--- src/rtl/result_bcd_converter_pkg.sv ---
// Shared definitions for the binary-to-BCD result converter: FSM encoding,
// seven-segment patterns (active-low {g,f,e,d,c,b,a}) and default width.
package result_bcd_converter_pkg;

   localparam int DEFAULT_WIDTH = 8;
   localparam int SCRATCH_W     = 12;

   typedef enum logic [1:0] {
      ST_IDLE  = 2'd0,
      ST_SHIFT = 2'd1,
      ST_LOAD  = 2'd2
   } state_t;

   localparam logic [6:0] SEG_0     = 7'b1000000;
   localparam logic [6:0] SEG_1     = 7'b1111001;
   localparam logic [6:0] SEG_2     = 7'b0100100;
   localparam logic [6:0] SEG_3     = 7'b0110000;
   localparam logic [6:0] SEG_4     = 7'b0011001;
   localparam logic [6:0] SEG_5     = 7'b0010010;
   localparam logic [6:0] SEG_6     = 7'b0000010;
   localparam logic [6:0] SEG_7     = 7'b1111000;
   localparam logic [6:0] SEG_8     = 7'b0000000;
   localparam logic [6:0] SEG_9     = 7'b0010000;
   localparam logic [6:0] SEG_BLANK = 7'b1111111;

endpackage

--- src/rtl/result_bcd_converter_bcd_to_7seg.sv ---
// Purely combinational BCD digit to active-low seven-segment decode;
// codes 10..15 render as a dark digit.
module bcd_to_7seg
   import result_bcd_converter_pkg::*;
(
   input  logic [3:0] digit_i,
   output logic [6:0] seg_o
);

   always_comb begin
      seg_o = SEG_BLANK;
      case (digit_i)
         4'd0:    seg_o = SEG_0;
         4'd1:    seg_o = SEG_1;
         4'd2:    seg_o = SEG_2;
         4'd3:    seg_o = SEG_3;
         4'd4:    seg_o = SEG_4;
         4'd5:    seg_o = SEG_5;
         4'd6:    seg_o = SEG_6;
         4'd7:    seg_o = SEG_7;
         4'd8:    seg_o = SEG_8;
         4'd9:    seg_o = SEG_9;
         default: seg_o = SEG_BLANK;
      endcase
   end

endmodule

--- src/rtl/result_bcd_converter.sv ---
// Sequential double-dabble converter: one operand bit per cycle, then the
// digits and their segment patterns are registered together in LOAD.
module result_bcd_converter
   import result_bcd_converter_pkg::*;
#(
   parameter int WIDTH         = DEFAULT_WIDTH,
   parameter bit BLANK_LEADING = 1'b1
) (
   input  logic             clk,
   input  logic             rst,
   input  logic             start,
   input  logic [WIDTH-1:0] bin_in,
   output logic             busy,
   output logic             done,
   output logic [3:0]       bcd_hund,
   output logic [3:0]       bcd_tens,
   output logic [3:0]       bcd_ones,
   output logic [6:0]       seg_hund,
   output logic [6:0]       seg_tens,
   output logic [6:0]       seg_ones,
   output logic [1:0]       dbg_state_o
);

   // Leading digits power up dark when blanking is on, otherwise show 0.
   localparam logic [6:0] SEG_LEAD_RST = BLANK_LEADING ? SEG_BLANK : SEG_0;

   state_t                 state_q, state_d;
   logic [WIDTH-1:0]       opnd_q, opnd_d;
   logic [SCRATCH_W-1:0]   scr_q, scr_d, adj;
   logic [3:0]             cnt_q, cnt_d;
   logic                   done_q, done_d;
   logic                   load;
   logic [SCRATCH_W-1:0]   bcd_q;
   logic [6:0]             seg_h_q, seg_t_q, seg_o_q;
   logic [6:0]             raw_h, raw_t, raw_o;
   logic [6:0]             seg_h_d, seg_t_d;

   always_comb begin
      adj = scr_q;
      for (int i = 0; i < 3; i++) begin
         if (scr_q[4*i +: 4] >= 4'd5) adj[4*i +: 4] = scr_q[4*i +: 4] + 4'd3;
      end
   end

   always_comb begin
      state_d = state_q;
      opnd_d  = opnd_q;
      scr_d   = scr_q;
      cnt_d   = cnt_q;
      done_d  = 1'b0;
      load    = 1'b0;
      case (state_q)
         ST_IDLE: begin
            if (start) begin
               opnd_d  = bin_in;
               scr_d   = '0;
               cnt_d   = '0;
               state_d = ST_SHIFT;
            end
         end
         ST_SHIFT: begin
            {scr_d, opnd_d} = {adj, opnd_q} << 1;
            cnt_d = cnt_q + 4'd1;
            if (cnt_q == 4'(WIDTH - 1)) state_d = ST_LOAD;
         end
         ST_LOAD: begin
            load    = 1'b1;
            done_d  = 1'b1;
            state_d = ST_IDLE;
         end
         default: state_d = ST_IDLE;
      endcase
   end

   bcd_to_7seg u_dec_hund (.digit_i(scr_q[11:8]), .seg_o(raw_h));
   bcd_to_7seg u_dec_tens (.digit_i(scr_q[7:4]),  .seg_o(raw_t));
   bcd_to_7seg u_dec_ones (.digit_i(scr_q[3:0]),  .seg_o(raw_o));

   // The tens digit is only dark when the hundreds digit is dark too.
   always_comb begin
      seg_h_d = raw_h;
      seg_t_d = raw_t;
      if (BLANK_LEADING && scr_q[11:8] == 4'd0) begin
         seg_h_d = SEG_BLANK;
         if (scr_q[7:4] == 4'd0) seg_t_d = SEG_BLANK;
      end
   end

   always_ff @(posedge clk or negedge rst) begin
      if (!rst) begin
         state_q <= ST_IDLE;
         opnd_q  <= '0;
         scr_q   <= '0;
         cnt_q   <= '0;
         done_q  <= 1'b0;
         bcd_q   <= '0;
         seg_h_q <= SEG_LEAD_RST;
         seg_t_q <= SEG_LEAD_RST;
         seg_o_q <= SEG_0;
      end else begin
         state_q <= state_d;
         opnd_q  <= opnd_d;
         scr_q   <= scr_d;
         cnt_q   <= cnt_d;
         done_q  <= done_d;
         if (load) begin
            bcd_q   <= scr_q;
            seg_h_q <= seg_h_d;
            seg_t_q <= seg_t_d;
            seg_o_q <= raw_o;
         end
      end
   end

   assign busy        = (state_q != ST_IDLE);
   assign done        = done_q;
   assign bcd_hund    = bcd_q[11:8];
   assign bcd_tens    = bcd_q[7:4];
   assign bcd_ones    = bcd_q[3:0];
   assign seg_hund    = seg_h_q;
   assign seg_tens    = seg_t_q;
   assign seg_ones    = seg_o_q;
   assign dbg_state_o = state_q;

endmodule

--- config.mk ---
export PLATFORM = asap7
export DESIGN_NAME = result_bcd_converter
export DESIGN_NICKNAME = d
export VERILOG_FILES = /design/src/rtl/result_bcd_converter_pkg.sv /design/src/rtl/result_bcd_converter_bcd_to_7seg.sv /design/src/rtl/result_bcd_converter.sv
export SDC_FILE = /design/constraint.sdc
export NUM_CORES = 1
export LEC_CHECK = 0
export BUFFER_PORTS_ARGS = -buffer_cell BUFx2_ASAP7_75t_R
export CORE_MARGIN = 1.2
export CORE_UTILIZATION = 40
export CORNER = BC
export DETAILED_ROUTE_END_ITERATION = 6
export GPL_TIMING_DRIVEN = 0
export PLACE_DENSITY = 0.66
export SKIP_CTS_REPAIR_TIMING = 1
export SLEW_MARGIN = 10
export SYNTH_ARGS = -nofsm -noshare
export SYNTH_HDL_FRONTEND = slang
export SYNTH_HIERARCHICAL = 1
export SYNTH_MINIMUM_KEEP_SIZE = 0
export SYNTH_SLANG_ARGS = --single-unit
export TNS_END_PERCENT = 20
--- constraint.sdc ---
# times in ps, capacitances in fF
create_clock -name clk -period 230 [get_ports clk]
set_input_delay 46 -clock clk [delete_from_list [all_inputs] [get_ports clk]]
set_output_delay 46 -clock clk [all_outputs]
set_load 0.5 [all_outputs]
# Word level (Yosys, flattened, before mapping)
# Memories as Yosys holds them, arrays and structs flattened. A register that Yosys moved wholly into a read port is not among the register bits.
# Index checks and enable logic that the tools add are counted.
# classes
addsub	4
n_mul	0
div_mod_pow	0
order_cmp	3
eq_ne	5
n_shift	0
muxes	16
bitwise	0
n_reduce_logical	8
# op_table
cell	n
$pmux 12 s2	1
$mux 7	3
$pmux 8 s2	1
$ge 4x3->1 const B	3
$mux 12	1
$mux 4	3
$add 4x2->4 const B	2
$logic_not 4->1	2
$mux 8	1
$pmux 4 s2	1
$add 4x1->4 const B	1
$eq 4x3->1 const B	1
$mux 2	2
$ne 2x2->1 const B	2
$pmux 2 s2	1
$reduce_and 2->1	2
$reduce_bool 2->1	2
$add 3x2->3 const B	1
$mux 3	1
$eq 2x1->1 const B	1
$eq 2x2->1 const B	1
$logic_not 2->1	1
$logic_not 1->1	1
$mux 1	1
# totals
ff_bits	53
latchBits	0
ram_bits	0
rom_bits	336
in_bits	11
out_inout_bits	37
word_cells	47
memories	3
# mem_list
memory	words	width	rd	rd_clocked_by_memory_dff	wr	line_no	source
(name not given)	16	7	1	0	0	result_bcd_converter_bcd_to_7seg.sv:12	case (digit_i)
(name not given)	16	7	1	1	0	result_bcd_converter_bcd_to_7seg.sv:12	
(name not given)	16	7	1	0	0	result_bcd_converter_bcd_to_7seg.sv:12	

# Depth between registers and ports, before layout
# Gate-level depths: netlist of the first run.
# logic_depth
ltp_word	3
mapped_depth	8

# Cells and area by module
# The synthesis of the first run kept the hierarchy.
# modules_own_cells
mod	n_inst	cells_per_inst	area_per_inst_um2	seq_area_each_um2
result_bcd_converter	1	293	42.690	22.745
bcd_to_7seg at u_dec_ones	1	25	2.814	0.000
bcd_to_7seg at u_dec_tens	1	25	2.245	0.000
bcd_to_7seg at u_dec_hund	1	23	2.100	0.000

# Worst setup path after synthesis of the first run
# OpenSTA, ideal clock, no wires.
# synth_path
kind	register to register
from	register scr_q[7]
to	register seg_t_q[3], in the netlist seg_tens[3]
setup_ps	14.6
t_arrival_ps	166.2
t_required_ps	215.4
slack_ps	49.1
stages_incl_launch_ff	7
period_less_slack_ps	180.9
path_cell_list	DFFASRHQNx1 > INVx1 > INVx1 > AND4x1 > OR3x1 > OR3x1 > OA21x2
# synth_via
elab_chain_cells	3
# synth_lines
item	line_no	source
start: declaration	result_bcd_converter.sv:29	logic [SCRATCH_W-1:0] scr_q, scr_d, adj;
start signal: assignment	result_bcd_converter.sv:103	scr_q <= scr_d;
$mem_v2 16x7 (*)	--	
named net raw_t[3]	result_bcd_converter.sv:35	logic [6:0] raw_h, raw_t, raw_o;
$mux 7	result_bcd_converter.sv:85	if (scr_q[7:4] == 4'd0) seg_t_d = SEG_BLANK;
$mux 7 (*)	result_bcd_converter.sv:83	if (BLANK_LEADING && scr_q[11:8] == 4'd0) begin
end signal: assignment	result_bcd_converter.sv:109	seg_t_q <= seg_t_d;
end: declaration	result_bcd_converter.sv:34	logic [6:0] seg_h_q, seg_t_q, seg_o_q;
# Mark *: on every way through the listed nets, which the timed path passes. The rest lies on a longest branch.
# A chain may end at the register's enable or synchronous reset.

# Worst setup path after layout of the first run
# layout_path
from	register state_q[0], in the netlist dbg_state_o[0]
to	output port dbg_state_o[0]
# layout_rtl
item	line_no	source
start: declaration	result_bcd_converter.sv:27	state_t state_q, state_d;
start signal: assignment	result_bcd_converter.sv:101	state_q <= state_d;
end: declaration	result_bcd_converter.sv:21	output logic [1:0] dbg_state_o
# No word-level cell between the ends.

==> summary.txt, run 1 <==
Run status
  – Status: finished, final reports clean

Worst setup path
  – R2r endpoint: seg_tens[0]
  – Critical Path AT: roughly 160 ps
  – CP Launch Type: register
  – Crit path kind: register to output port
  – CP max FO: 10
  – Reg2Reg Depth: 6
  – R2r startpoint: scr_q[7]
  – FF-to-FF setup slack: 30 ps
  – Crit. End Element: output port
  – Critical Path RT: 184 ps

Layout
  – P&R area growth vs syn: 20.3%
  – Layout cell share with drive strength beyond 1: 32.6%
  – Fillcell total: 670
  – Fin nets: approximately 500
  – Diodes inserted: 0
  – Final core occ: between 50% and 60%

Global route
  – First-pass GRT wire length: between 1500 and 2000 microns
  – Number of global-route vias before repair: 3,377
  – GRT Util Overall: approximately 6.7%
  – Largest net degree at the start of global routing: 61
  – Total gr overflow: 0

Hold path
  – Hold Crit Depth: 4
  – WHS Endpoint: opnd_q[5]
  – Worst Hold Class: input pin to register
  – Min-Delay Startpoint: bin_in[5]

Logic synthesis
  – Post-synthesis xor/xnor area fraction: less than 1%
  – Synth async-reset ratio: between 90% and 100%
  – Synthesized flop and latch total: 60
  – Synth Instances: 366
  – Synth unique cells: 36
  – Adder-Cell Fraction of Synth Area: 0%
  – Ys Warns: 35
  – Register area share after synthesis: a little under half
  – Most used DFF post-synth: DFFASRHQNx1
  – Syn Area/Cell: 0.136 sq um
  – Complex-gate fraction of the synthesized area: about a quarter
  – Cell Area, Synth: around 50 sq um
  – Simple-gate share of the synthesized area: 18.5%
  – Largest family of logic cells by synthesized area: compound AO/OA/AOI/OAI gates

Placed design
  – RD Place Congestion: 0.537
  – IO Port Bufs: 47
  – Hpwl dp: between 600 and 700 microns
  – Pre-CTS setup slack: approximately 35 ps

STA
  – Final worst path period need: about 210 ps
  – Setup violations, final: 0
  – Final Cycle Share: roughly nine tenths
  – Worst slew pin tran: about 220 ps
  – Max Clk Rate: just under 5 GHz
  – Post-route setup slack: 21.7 ps
  – Worst hold slack: roughly 26 ps
  – Clk_skew: between 2 and 2.5 ps
  – RSZ-0062 raised after global routing: false
  – Setup TNS: 0 ps
  – Fin. Hold Viols: 0
  – Max-slew violations: 0
  – Relative slew slack: between 30% and 40%

Routing
  – DRC: 0
  – Via count: around 3,700
  – M3 routed WL: between 400 and 500 microns
  – WL/cell: about 1.7 microns
  – Final wirelength: 971 microns
  – WL M4: approximately 84 microns
  – Uppermost layer routed: M5
  – Starting DRC count in detailed routing: roughly 120
  – Avg Vias per Cell: roughly 6.6
  – Wl on M2: roughly 370 microns
  – Number of nets still failing antenna checks after routing: 0
  – TritonRoute pass-1 iters: 4

Floorplanning
  – Num ports: 48
  – Die width: 13.6 microns
  – Starting density of the core: 41.7%
  – DIE AREA: 184 sq um
  – Row count: 40
  – Core area: about 120 sq um
  – Chip height: approximately 14 microns

Pwr
  – Pwr Total: about 0.0023 W
  – Peak VDD IR: 13,000 uV
  – PwrDens: 38,600 mW/mm^2
  – Static Leak: between 20 and 30 nW

Clock tree
  – CTS tree: done
  – CTS root buf: BUFx4
  – Worst-case clock buffer depth: 2
  – H-Tree Level Count: 3
  – Clock-pin slew of the registers on the worst-case setup and hold paths: between 15 and 20 ps
  – Worst-Skew Late Latency: approximately 45 ps
  – # clock sinks: 60
  – Inserted Clock Buffers: 9

Job
  – Maxcap violations: 0
## per-layer routing
metal  up-vias  track usage [%]
M5           0             2.51
M4          41             2.00
M2        2062             15.3
M6           0                0
M7           -                0
M1        1412                -
M3         221             13.1
## worst max-delay path by stage
stage	end	cells past startpoint	startpoint	slack [ps]
after floorplan	seg_tens[3]	6	scr_q[7]	49
after global placement	seg_tens[0]	6	scr_q[7]	38
after detailed placement	seg_tens[0]	6	scr_q[7]	35
after CTS	dbg_state_o[0]	4	dbg_state_o[0]	19
after global routing	dbg_state_o[0]	4	dbg_state_o[0]	14
final	dbg_state_o[0]	4	dbg_state_o[0]	22
## critical path, cell delays in order, from the launching register on
cell         delay (ps)
DFFASRHQNx1          41
BUFx4f               21
INVx3                11
BUFx2                25
BUFx2                18
## synthesized netlist by cell type (5+ instances only)
master       number  share of area (%)
INVx1            65                5.7
DFFASRHQNx1      60                 46
AO21x1           34                6.0
OA21x2           34                7.0
OR3x1            31                5.4
AND3x1           17                3.0
NAND2x1          12                2.1
BUFx2            10                1.5
OA211x2          10                2.3
AOI21x1           9                2.1
NOR2x1            9                1.6
AO221x1           7                2.0
AO32x1            7                1.6
OR3x4             7                1.8
INVx2             6               0.70
AND2x2            5               0.88
AND4x1            5                1.0
## logic make-up after synthesis
family	count (synthesis)
AND/OR/NAND/NOR	96
buffers and inverters	93
other	1
XOR/XNOR	3
AO/OA/AOI/OAI	113
flip-flops	60
## registers in the layout, indices dropped and copies added, names as in the netlist
register / count
done: 1
seg_hund: 7
seg_ones: 7
scr_q: 12
seg_tens: 7
opnd_q: 8
dbg_state_o: 2
cnt_q: 4
bcd_q: 12
## layout by cell type (no fill, tap or decap), drive strengths merged, types with 9 or more instances in the layout
| cell | count |
|---|---|
| BUF | 78 |
| INV | 77 |
| DFFASRHQN | 60 |
| TIEHI | 60 |
| OR3 | 38 |
| OA21 | 34 |
| AO21 | 34 |
| AND3 | 17 |
| NAND2 | 12 |
| OA211 | 10 |
| AOI21 | 9 |
| NOR2 | 9 |
## area by class of cell
cell class | count | area (sq um) | area share (%)
Tie cell | 60 | 2.62 | 4.38
Inverter | 74 | 3.44 | 5.74
Sequential cell | 60 | 22.7 | 37.9
Buffer | 19 | 1.78 | 2.97
Tap cell | 80 | 2.33 | 3.89
Clock buffer | 12 | 1.56 | 2.60
Timing Repair Buffer | 47 | 3.43 | 5.71
Clock inverter | 3 | 0.219 | 0.365
Multi-Input combinational cell | 212 | 21.8 | 36.4
## power breakdown
part           switching [W]  leakage [nW]  internal [W]
registers           0.000109          6.70      0.000622
clock network       0.000144          1.44      0.000177
logic               0.000609          21.6      0.000651
## per-stage QoR
| step | instance area, sq um | cells |
|---|---|---|
| 2_1_floorplan | 52.4 | 425 |
| 3_3_place_gp | 58.2 | 552 |
| 3_5_place_dp | 58.2 | 552 |
| 4_1_cts | 60.0 | 567 |
| 5_1_grt | 60.0 | 567 |
| 6_report | 60.0 | 567 |
Power figures use the tool's default switching activity.
==> run 2: changes to the inputs <==
--- a/config.mk
+++ b/config.mk
@@ -9,14 +9,13 @@
 export CORE_MARGIN = 1.2
 export CORE_UTILIZATION = 40
 export CORNER = BC
+export CTS_BUF_LIST = BUFx8_ASAP7_75t_R BUFx16f_ASAP7_75t_R
 export DETAILED_ROUTE_END_ITERATION = 6
 export GPL_TIMING_DRIVEN = 0
-export PLACE_DENSITY = 0.66
+export PLACE_DENSITY = 0.69
 export SKIP_CTS_REPAIR_TIMING = 1
 export SLEW_MARGIN = 10
 export SYNTH_ARGS = -nofsm -noshare
 export SYNTH_HDL_FRONTEND = slang
-export SYNTH_HIERARCHICAL = 1
-export SYNTH_MINIMUM_KEEP_SIZE = 0
 export SYNTH_SLANG_ARGS = --single-unit
 export TNS_END_PERCENT = 20
==> run 2 against run 1 <==
Cell area is 1.2% lower. Flip-flop and latch count is the same. Synthesized area decreased by 2.7%. Register-to-register slack improved by 17 ps. Critical endpoint unchanged. Largest power group unchanged. Highest routed layer unchanged.
==> summary.txt, run 2 <==
Worst setup path
  – Crit path kind: register to output port (unchanged)
  – Buf/Inv on CP: 3 (was 4)
  – Critical Path AT: 170 ps (was 162 ps)
  – R2r startpoint: dbg_state_o[0] (was scr_q[7])
  – R2r endpoint: opnd_q[5] (was seg_tens[0])
  – Crit path max-delay cell type: DFFASRHQNx1 (unchanged)
  – Cell Chain, Critical Path: INVx2, BUFx2, BUFx2 (was BUFx4f, INVx3, BUFx2, BUFx2)
  – Reg2Reg Depth: 5 (was 6)
  – CP dominant cell by count: BUFx2 (unchanged)
  – Crit-path leading delay family: buffers and inverters (unchanged)
  – Max incr delay on CP: 58 ps (was 41 ps)
  – FF-to-FF setup slack: 47 ps (was 30 ps)
  – CP max FO: 10 (unchanged)
  – CP Launch Type: register (unchanged)
  – Critical Path RT: 184 ps (about the same)
  – Crit. End Element: output port (unchanged)

Floorplanning
  – DIE AREA: 180 sq um (was 184 sq um)
  – Row count: 40 (unchanged)
  – Chip height: 13.4 microns (was 13.6 microns)
  – Die width: 13.4 microns (was 13.6 microns)
  – Starting density of the core: 41.0% (was 41.7%)
  – Core area: 118 sq um (was 120 sq um)
  – Num ports: 48 (unchanged)

Layout
  – Most frequent cells in the layout: BUFx2, INVx1, DFFASRHQNx1, TIEHIx1, AO21x1 (was INVx1, DFFASRHQNx1, TIEHIx1, BUFx2)
  – Area occupied by multi-input gates: 20.1 sq um (was 21.8 sq um)
  – Fin area: 59.2 sq um (was 60.0 sq um)
  – Storage cell area: 22.7 sq um (unchanged)
  – Commonest non-fill, non-tap cell in the layout: BUFx2 (was INVx1)
  – Largest regs: bcd_q (12), scr_q (12), opnd_q (8) (unchanged)
  – Fillcell total: 615 (was 670)
  – Layout cell share with drive strength beyond 1: 33.7% (was 32.6%)
  – Diodes inserted: 0 (unchanged)
  – P&R area growth vs syn: 22.1% (was 20.3%)
  – Fin nets: 469 (was 494)

Pwr
  – Comb pwr share: 51.3% (was 54.5%)
  – Static Leak: 28.7 nW (was 29.7 nW)
  – Sw frac: 36.4% (was 37.3%)
  – P_int: 0.00149 W (was 0.00145 W)
  – Share of power burned in registers: 31.8% (was 31.6%)
  – Clock share of power: 16.9% (was 13.9%)
  – Peak VDD IR: 12,300 uV (was 13,000 uV)
  – PwrDens: 39,500 mW/mm^2 (was 38,600 mW/mm^2)
  – Sw power: 0.000851 W (was 0.000863 W)

Job
  – Maxcap violations: 0 (unchanged)

Logic synthesis
  – Adder-Cell Fraction of Synth Area: 0.270% (was 0%)
  – Complex-gate fraction of the synthesized area: 24.9% (was 24.3%)
  – Cell Area, Synth: 48.5 sq um (was 49.8 sq um)
  – Share of the synthesized area in the top cell type: 46.9% (was 45.6%)
  – List of most frequent post-synthesis cells: INVx1, DFFASRHQNx1, AO21x1 (was INVx1, DFFASRHQNx1, AO21x1, OA21x2, OR3x1)
  – Area leader, netlist: DFFASRHQNx1 (unchanged)
  – Ys Warns: 1 (was 35)
  – Most used DFF post-synth: DFFASRHQNx1 (unchanged)
  – Synth unique cells: 33 (was 36)
  – Simple-gate share of the synthesized area: 13.3% (was 18.5%)
  – Register area share after synthesis: 46.9% (was 45.6%)
  – Most common cell in the netlist: INVx1 (unchanged)
  – Largest family of logic cells by synthesized area: compound AO/OA/AOI/OAI gates (unchanged)
  – Syn Area/Cell: 0.142 sq um (was 0.136 sq um)
  – Post-synthesis xor/xnor area fraction: 2.97% (was 0.965%)
  – Synthesized flop and latch total: 60 (unchanged)
  – Synth async-reset ratio: 100% (unchanged)
  – Synth Instances: 341 (was 366)
  – Top post-synthesis cells by area: DFFASRHQNx1, INVx1, AOI21x1, AO21x1, OR3x1 (was DFFASRHQNx1, OA21x2, AO21x1, INVx1, OR3x1)

STA
  – RSZ-0062 raised after global routing: false (unchanged)
  – Setup TNS: 0 ps (unchanged)
  – Relative slew slack: 31.6% (was 32.2%)
  – Fin. Hold Viols: 0 (unchanged)
  – Final worst path period need: 216 ps (was 208 ps)
  – Max Clk Rate: 4.63 GHz (was 4.80 GHz)
  – Setup violations, final: 0 (unchanged)
  – Clk_skew: 2.00 ps (was 2.38 ps)
  – Final Cycle Share: 94.0% (was 90.6%)
  – Worst slew pin tran: 219 ps (was 217 ps)
  – Max-slew violations: 0 (unchanged)

Routing
  – WL/cell: 1.76 microns (was 1.71 microns)
  – TritonRoute pass-1 iters: 4 (unchanged)
  – DRC: 0 (unchanged)
  – Starting DRC count in detailed routing: 130 (was 116)
  – M3 routed WL: 477 microns (was 480 microns)
  – Avg Vias per Cell: 6.41 (was 6.59)
  – Via count: 3,481 (was 3,736)
  – WL M4: 84 microns (unchanged)
  – Wl on M2: 370 microns (was 368 microns)
  – Number of nets still failing antenna checks after routing: 0 (unchanged)
  – Final wirelength: 955 microns (was 971 microns)

Clock tree
  – # clock sinks: 60 (unchanged)
  – H-Tree Level Count: 3 (unchanged)
  – Worst-Skew Late Latency: 40 ps (was 45 ps)
  – CTS tree: done (unchanged)
  – Inserted Clock Buffers: 9 (unchanged)
  – Clock-pin slew of the registers on the worst-case setup and hold paths: 11 ps (was 15 ps)
  – Worst-case clock buffer depth: 2 (unchanged)
  – CTS root buf: BUFx8 (was BUFx4)

Global route
  – Total gr overflow: 0 (unchanged)
  – Largest net degree at the start of global routing: 61 (unchanged)
  – Number of global-route vias before repair: 3,193 (was 3,377)
  – First-pass GRT wire length: 1540 microns (was 1600 microns)
  – GRT Util Overall: 6.65% (was 6.71%)

Placed design
  – DP Area: 56.9 sq um (was 58.2 sq um)
  – RD Place Congestion: 0.549 (was 0.537)
  – IO Port Bufs: 47 (unchanged)
  – Hpwl dp: 686 microns (was 689 microns)

Hold path
  – WHS Endpoint: opnd_q[0] (was opnd_q[5])
  – Worst Hold Class: input pin to register (unchanged)
  – Min-Delay Startpoint: bin_in[0] (was bin_in[5])
  – Hold Crit Depth: 3 (was 4)

Run status
  – Status: finished, final reports clean (unchanged)
run 2: cell types whose count changed after synthesis, moves of 6 or more:
cell	before	now
AOI21x1	9	20
OR3x4	7	0
OR3x1	31	24
BUFx2	10	18
OA21x2	34	20
AND3x1	17	10
NOR2x1	9	3
AO221x1	7	0
AO21x1	34	26
run 2: power groups by stage:
stage	combinational [W]	sequential, W	clock (W)
2_1_floorplan	0.000980	0.000739	0
3_3_place_gp	0.00119	0.000750	0
3_5_place_dp	0.00120	0.000754	0
4_1_cts	0.00120	0.000745	0.000400
5_1_grt	0.00126	0.000754	0.000415
6_report	0.00120	0.000744	0.000395
run 2: final cells by class:
cell class	instances	share of cell area, %
Inverter	64	4.90
Buffer	28	4.58
Clock inverter	4	0.443
Timing Repair Buffer	47	5.79
Tie cell	60	4.43
Sequential cell	60	38.4
Tap cell	80	3.94
Clock buffer	12	3.55
Multi-Input combinational cell	188	34.0
run 2: worst max-delay path by stage:
stage                         startpoint        endpoint  cells after the start
final                     dbg_state_o[0]  dbg_state_o[0]                      3
after global routing      dbg_state_o[0]  dbg_state_o[0]                      3
after CTS                 dbg_state_o[0]  dbg_state_o[0]                      3
after detailed placement  dbg_state_o[0]       opnd_q[4]                      5
after global placement    dbg_state_o[0]       opnd_q[6]                      5
after floorplan           dbg_state_o[0]       opnd_q[2]                      5
run 2: metal layers:
metal | track usage (%) | vias to the layer above | share of wire [%]
M1 | - | 1310 | -
M5 | 2.18 | 0 | 2.3
M4 | 2.50 | 30 | 8.8
M3 | 13.0 | 194 | 50
M7 | 0 | - | 0
M2 | 15.0 | 1947 | 39
M6 | 0 | 0 | 0
run 2: per-stage QoR:
step                      utilization, %  hold WS, ps  cells  power [W]  setup slack [ps]
after CTS                           50.0         27.2    543    0.00235              14.5
final                               50.0         28.0    543    0.00234              13.8
after detailed placement            48.0         38.2    527    0.00195              50.3
after floorplan                        -         20.2    400    0.00172              63.7
after global placement              48.0         38.2    527    0.00194              51.2
after global routing                50.0         26.5    543    0.00243              7.57
run 2: cell families after synthesis:
logic type,count (synthesis)
other,1
AO/OA/AOI/OAI,109
buffers and inverters,92
flip-flops,60
adder cells (fa/ha/maj),1
XOR/XNOR,9
AND/OR/NAND/NOR,69
run 2: worst min-delay path: cells and delay by family:
kind                   cells  cell delay, ps
buffers and inverters      1              10
and+or+nand+nor            1              11
AOI/OAI and AO/OA          1              12
==> run 3: changes to the inputs <==
--- a/config.mk
+++ b/config.mk
@@ -5,6 +5,7 @@
 export SDC_FILE = /design/constraint.sdc
 export NUM_CORES = 1
 export LEC_CHECK = 0
+export ABC_AREA = 1
 export BUFFER_PORTS_ARGS = -buffer_cell BUFx2_ASAP7_75t_R
 export CORE_MARGIN = 1.2
 export CORE_UTILIZATION = 40
==> run 3 against run 2 <==
Critical path type unchanged. Register-to-register slack got worse by 2 ps. Clock skew is essentially flat. Final cell count grew 0.37%. Sequential share of layout area fell by 0.14 points. Largest power group unchanged. Worst setup slack improved by 31 ps. Via count down 7.4%.
==> summary.txt, run 3 <==
Run status
  – Status: finished, final reports clean (unchanged)

Floorplanning
  – Die width: 13.4 microns (about the same)
  – Starting density of the core: 41.2% (was 41.0%)
  – Chip height: 13.4 microns (about the same)
  – Row count: 40 (unchanged)
  – Core area: 118 sq um (unchanged)
  – Num ports: 48 (unchanged)
  – DIE AREA: 181 sq um (was 180 sq um)

Hold path
  – WHS Endpoint: opnd_q[0] (unchanged)
  – Hold Crit Depth: 2 (was 3)
  – Min-Delay Startpoint: bin_in[0] (unchanged)
  – Worst Hold Class: input pin to register (unchanged)

Placed design
  – Hpwl dp: 645 microns (was 686 microns)
  – Placed cells: 531 (was 527)
  – IO Port Bufs: 47 (unchanged)
  – RD Place Congestion: 0.540 (was 0.549)

Logic synthesis
  – Syn Area/Cell: 0.141 sq um (was 0.142 sq um)
  – Top post-synthesis cells by area: DFFASRHQNx1, NAND2x1, NOR2x1, AOI21x1, INVx1 (was DFFASRHQNx1, INVx1, AOI21x1, AO21x1, OR3x1)
  – Most common cell in the netlist: DFFASRHQNx1 (was INVx1)
  – Adder-Cell Fraction of Synth Area: 0% (was 0.270%)
  – Synth async-reset ratio: 100% (unchanged)
  – List of most frequent post-synthesis cells: DFFASRHQNx1, INVx1, NAND2x1 (was INVx1, DFFASRHQNx1, AO21x1)
  – Synthesized flop and latch total: 60 (unchanged)
  – Register area share after synthesis: 46.7% (was 46.9%)
  – Largest family of logic cells by synthesized area: compound AO/OA/AOI/OAI gates (unchanged)
  – Simple-gate share of the synthesized area: 20.5% (was 13.3%)
  – Synth Instances: 345 (was 341)
  – Complex-gate fraction of the synthesized area: 21.9% (was 24.9%)
  – Synth unique cells: 30 (was 33)
  – Most used DFF post-synth: DFFASRHQNx1 (unchanged)
  – Cell Area, Synth: 48.8 sq um (was 48.5 sq um)
  – Ys Warns: 1 (unchanged)
  – Area leader, netlist: DFFASRHQNx1 (unchanged)
  – Post-synthesis xor/xnor area fraction: 0.658% (was 2.97%)
  – Share of the synthesized area in the top cell type: 46.7% (was 46.9%)

Global route
  – Number of global-route vias before repair: 3,109 (was 3,193)
  – First-pass GRT wire length: 1450 microns (was 1540 microns)
  – GRT Util Overall: 6.21% (was 6.65%)
  – Total gr overflow: 0 (unchanged)
  – Largest net degree at the start of global routing: 61 (unchanged)

Worst setup path
  – R2r startpoint: dbg_state_o[0] (unchanged)
  – CP max FO: 5 (was 10)
  – Critical Path RT: 184 ps (about the same)
  – CP Launch Type: register (unchanged)
  – CP startpoint: dbg_state_o[0] (unchanged)
  – Crit. End Element: output port (unchanged)
  – R2r endpoint: opnd_q[5] (unchanged)
  – Critical Path AT: 139 ps (was 170 ps)
  – Reg2Reg Depth: 6 (was 5)
  – FF-to-FF setup slack: 45 ps (was 47 ps)
  – Crit path kind: register to output port (unchanged)

STA
  – Max Clk Rate: 5.40 GHz (was 4.63 GHz)
  – Max-slew violations: 0 (unchanged)
  – Setup TNS: 0 ps (unchanged)
  – Setup violations, final: 0 (unchanged)
  – Worst slew pin tran: 220 ps (was 219 ps)
  – Fin. Hold Viols: 0 (unchanged)
  – Worst hold slack: 19.1 ps (was 28.0 ps)
  – RSZ-0062 raised after global routing: false (unchanged)
  – Clk_skew: 1.96 ps (was 2.00 ps)
  – Relative slew slack: 31.2% (was 31.6%)
  – Final Cycle Share: 80.6% (was 94.0%)
  – Final worst path period need: 185 ps (was 216 ps)

Layout
  – Layout cell share with drive strength beyond 1: 26.0% (was 33.7%)
  – Most frequent cells in the layout: DFFASRHQNx1, TIEHIx1, INVx1, BUFx2, NAND2x1 (was BUFx2, INVx1, DFFASRHQNx1, TIEHIx1, AO21x1)
  – Largest regs: bcd_q (12), scr_q (12), opnd_q (8) (unchanged)
  – Diodes inserted: 0 (unchanged)
  – P&R area growth vs syn: 21.9% (was 22.1%)
  – Fillcell total: 640 (was 615)
  – Fin nets: 473 (was 469)
  – Final non-filler cell total: 545 (was 543)

Clock tree
  – H-Tree Level Count: 3 (unchanged)
  – Clock-pin slew of the registers on the worst-case setup and hold paths: 11 ps (about the same)
  – # clock sinks: 60 (unchanged)
  – Worst-case clock buffer depth: 2 (unchanged)
  – Worst-Skew Late Latency: 39 ps (was 40 ps)
  – CTS root buf: BUFx8 (unchanged)
  – Inserted Clock Buffers: 9 (unchanged)
  – CTS tree: done (unchanged)

Routing
  – Uppermost layer routed: M5 (unchanged)
  – Number of nets still failing antenna checks after routing: 0 (unchanged)
  – WL M4: 66 microns (was 84 microns)
  – Starting DRC count in detailed routing: 46 (was 130)
  – DRC: 0 (unchanged)
  – WL/cell: 1.57 microns (was 1.76 microns)
  – TritonRoute pass-1 iters: 4 (unchanged)
  – Avg Vias per Cell: 5.92 (was 6.41)
  – Wl on M2: 339 microns (was 370 microns)
  – M3 routed WL: 416 microns (was 477 microns)
  – Final wirelength: 858 microns (was 955 microns)
  – Via count: 3,224 (was 3,481)

Pwr
  – Peak VDD IR: 9930 uV (was 12,300 uV)
  – PwrDens: 38,200 mW/mm^2 (was 39,500 mW/mm^2)
  – Static Leak: 28.2 nW (was 28.7 nW)

Job
  – Maxcap violations: 0 (unchanged)
==> run 3: cell types whose count changed after synthesis, sizes merged, moves of 5 or more <==
| cell | before | now |
|---|---|---|
| AND2 | 8 | 15 |
| AO21 | 26 | 20 |
| BUF | 28 | 19 |
| NAND2 | 15 | 43 |
| OR3 | 25 | 0 |
| AND3 | 10 | 5 |
| AOI21 | 20 | 25 |
| XNOR2 | 7 | 0 |
| OA211 | 15 | 3 |
| OA21 | 20 | 10 |
| AO32 | 9 | 2 |
| NOR2 | 3 | 38 |
| OAI21 | 6 | 17 |
==> run 3: layout make-up <==
| cell class | count | area [sq um] | area share [%] |
|---|---|---|---|
| Buffer | 19 | 2.11 | 3.56 |
| Clock buffer | 13 | 2.27 | 3.83 |
| Clock inverter | 1 | 0.0729 | 0.123 |
| Inverter | 60 | 2.81 | 4.73 |
| Multi-Input combinational cell | 205 | 21.0 | 35.4 |
| Sequential cell | 60 | 22.7 | 38.3 |
| Tap cell | 80 | 2.33 | 3.92 |
| Tie cell | 60 | 2.62 | 4.42 |
| Timing Repair Buffer | 47 | 3.43 | 5.76 |
==> run 3: cells by family (layout without fill, tap and decap cells) <==
family                    Yosys count  after routing
buffers and inverters              79            140
other                               1             60
AOI/OAI and AO/OA                  94             94
and+or+nand+nor                   109            109
xor gates and xnor gates            2              2
DFF                                60             60
==> run 3: per-layer routing <==
metal | up-vias | track usage [%]
M4 | 42 | 2.35
M7 | - | 0
M3 | 140 | 11.6
M6 | 0 | 0
M5 | 0 | 2.74
M2 | 1783 | 14.0
M1 | 1259 | -
==> run 3: worst max-delay path by stage <==
stage | end | cells past startpoint
global route | opnd_q[5] | 6
global placement | opnd_q[6] | 6
detailed placement | opnd_q[5] | 6
floorplan | opnd_q[5] | 6
finish | busy | 2
CTS | busy | 2
==> run 3: report_power, final <==
| group | switching [W] | leakage, nW | internal, W |
|---|---|---|---|
| sequential | 0.000104 | 6.65 | 0.000596 |
| clock | 0.000142 | 2.03 | 0.000256 |
| combinational | 0.000653 | 19.6 | 0.000518 |
==> run 3: metrics by stage <==
stage	util (%)	setup WS [ps]	cell area, sq um	total power [W]
2_1_floorplan	-	63.6	51.3	0.00167
3_3_place_gp	48.2	50.1	57.1	0.00187
3_5_place_dp	48.2	47.8	57.1	0.00188
4_1_cts	50.2	43.6	59.4	0.00228
5_1_grt	50.2	38.5	59.4	0.00236
6_report	50.2	44.6	59.4	0.00227
==> run 3: critical path, stage by stage (launching register included) <==
cell         delay (ps)
DFFASRHQNx1          68
NAND2x1              16
BUFx2                15
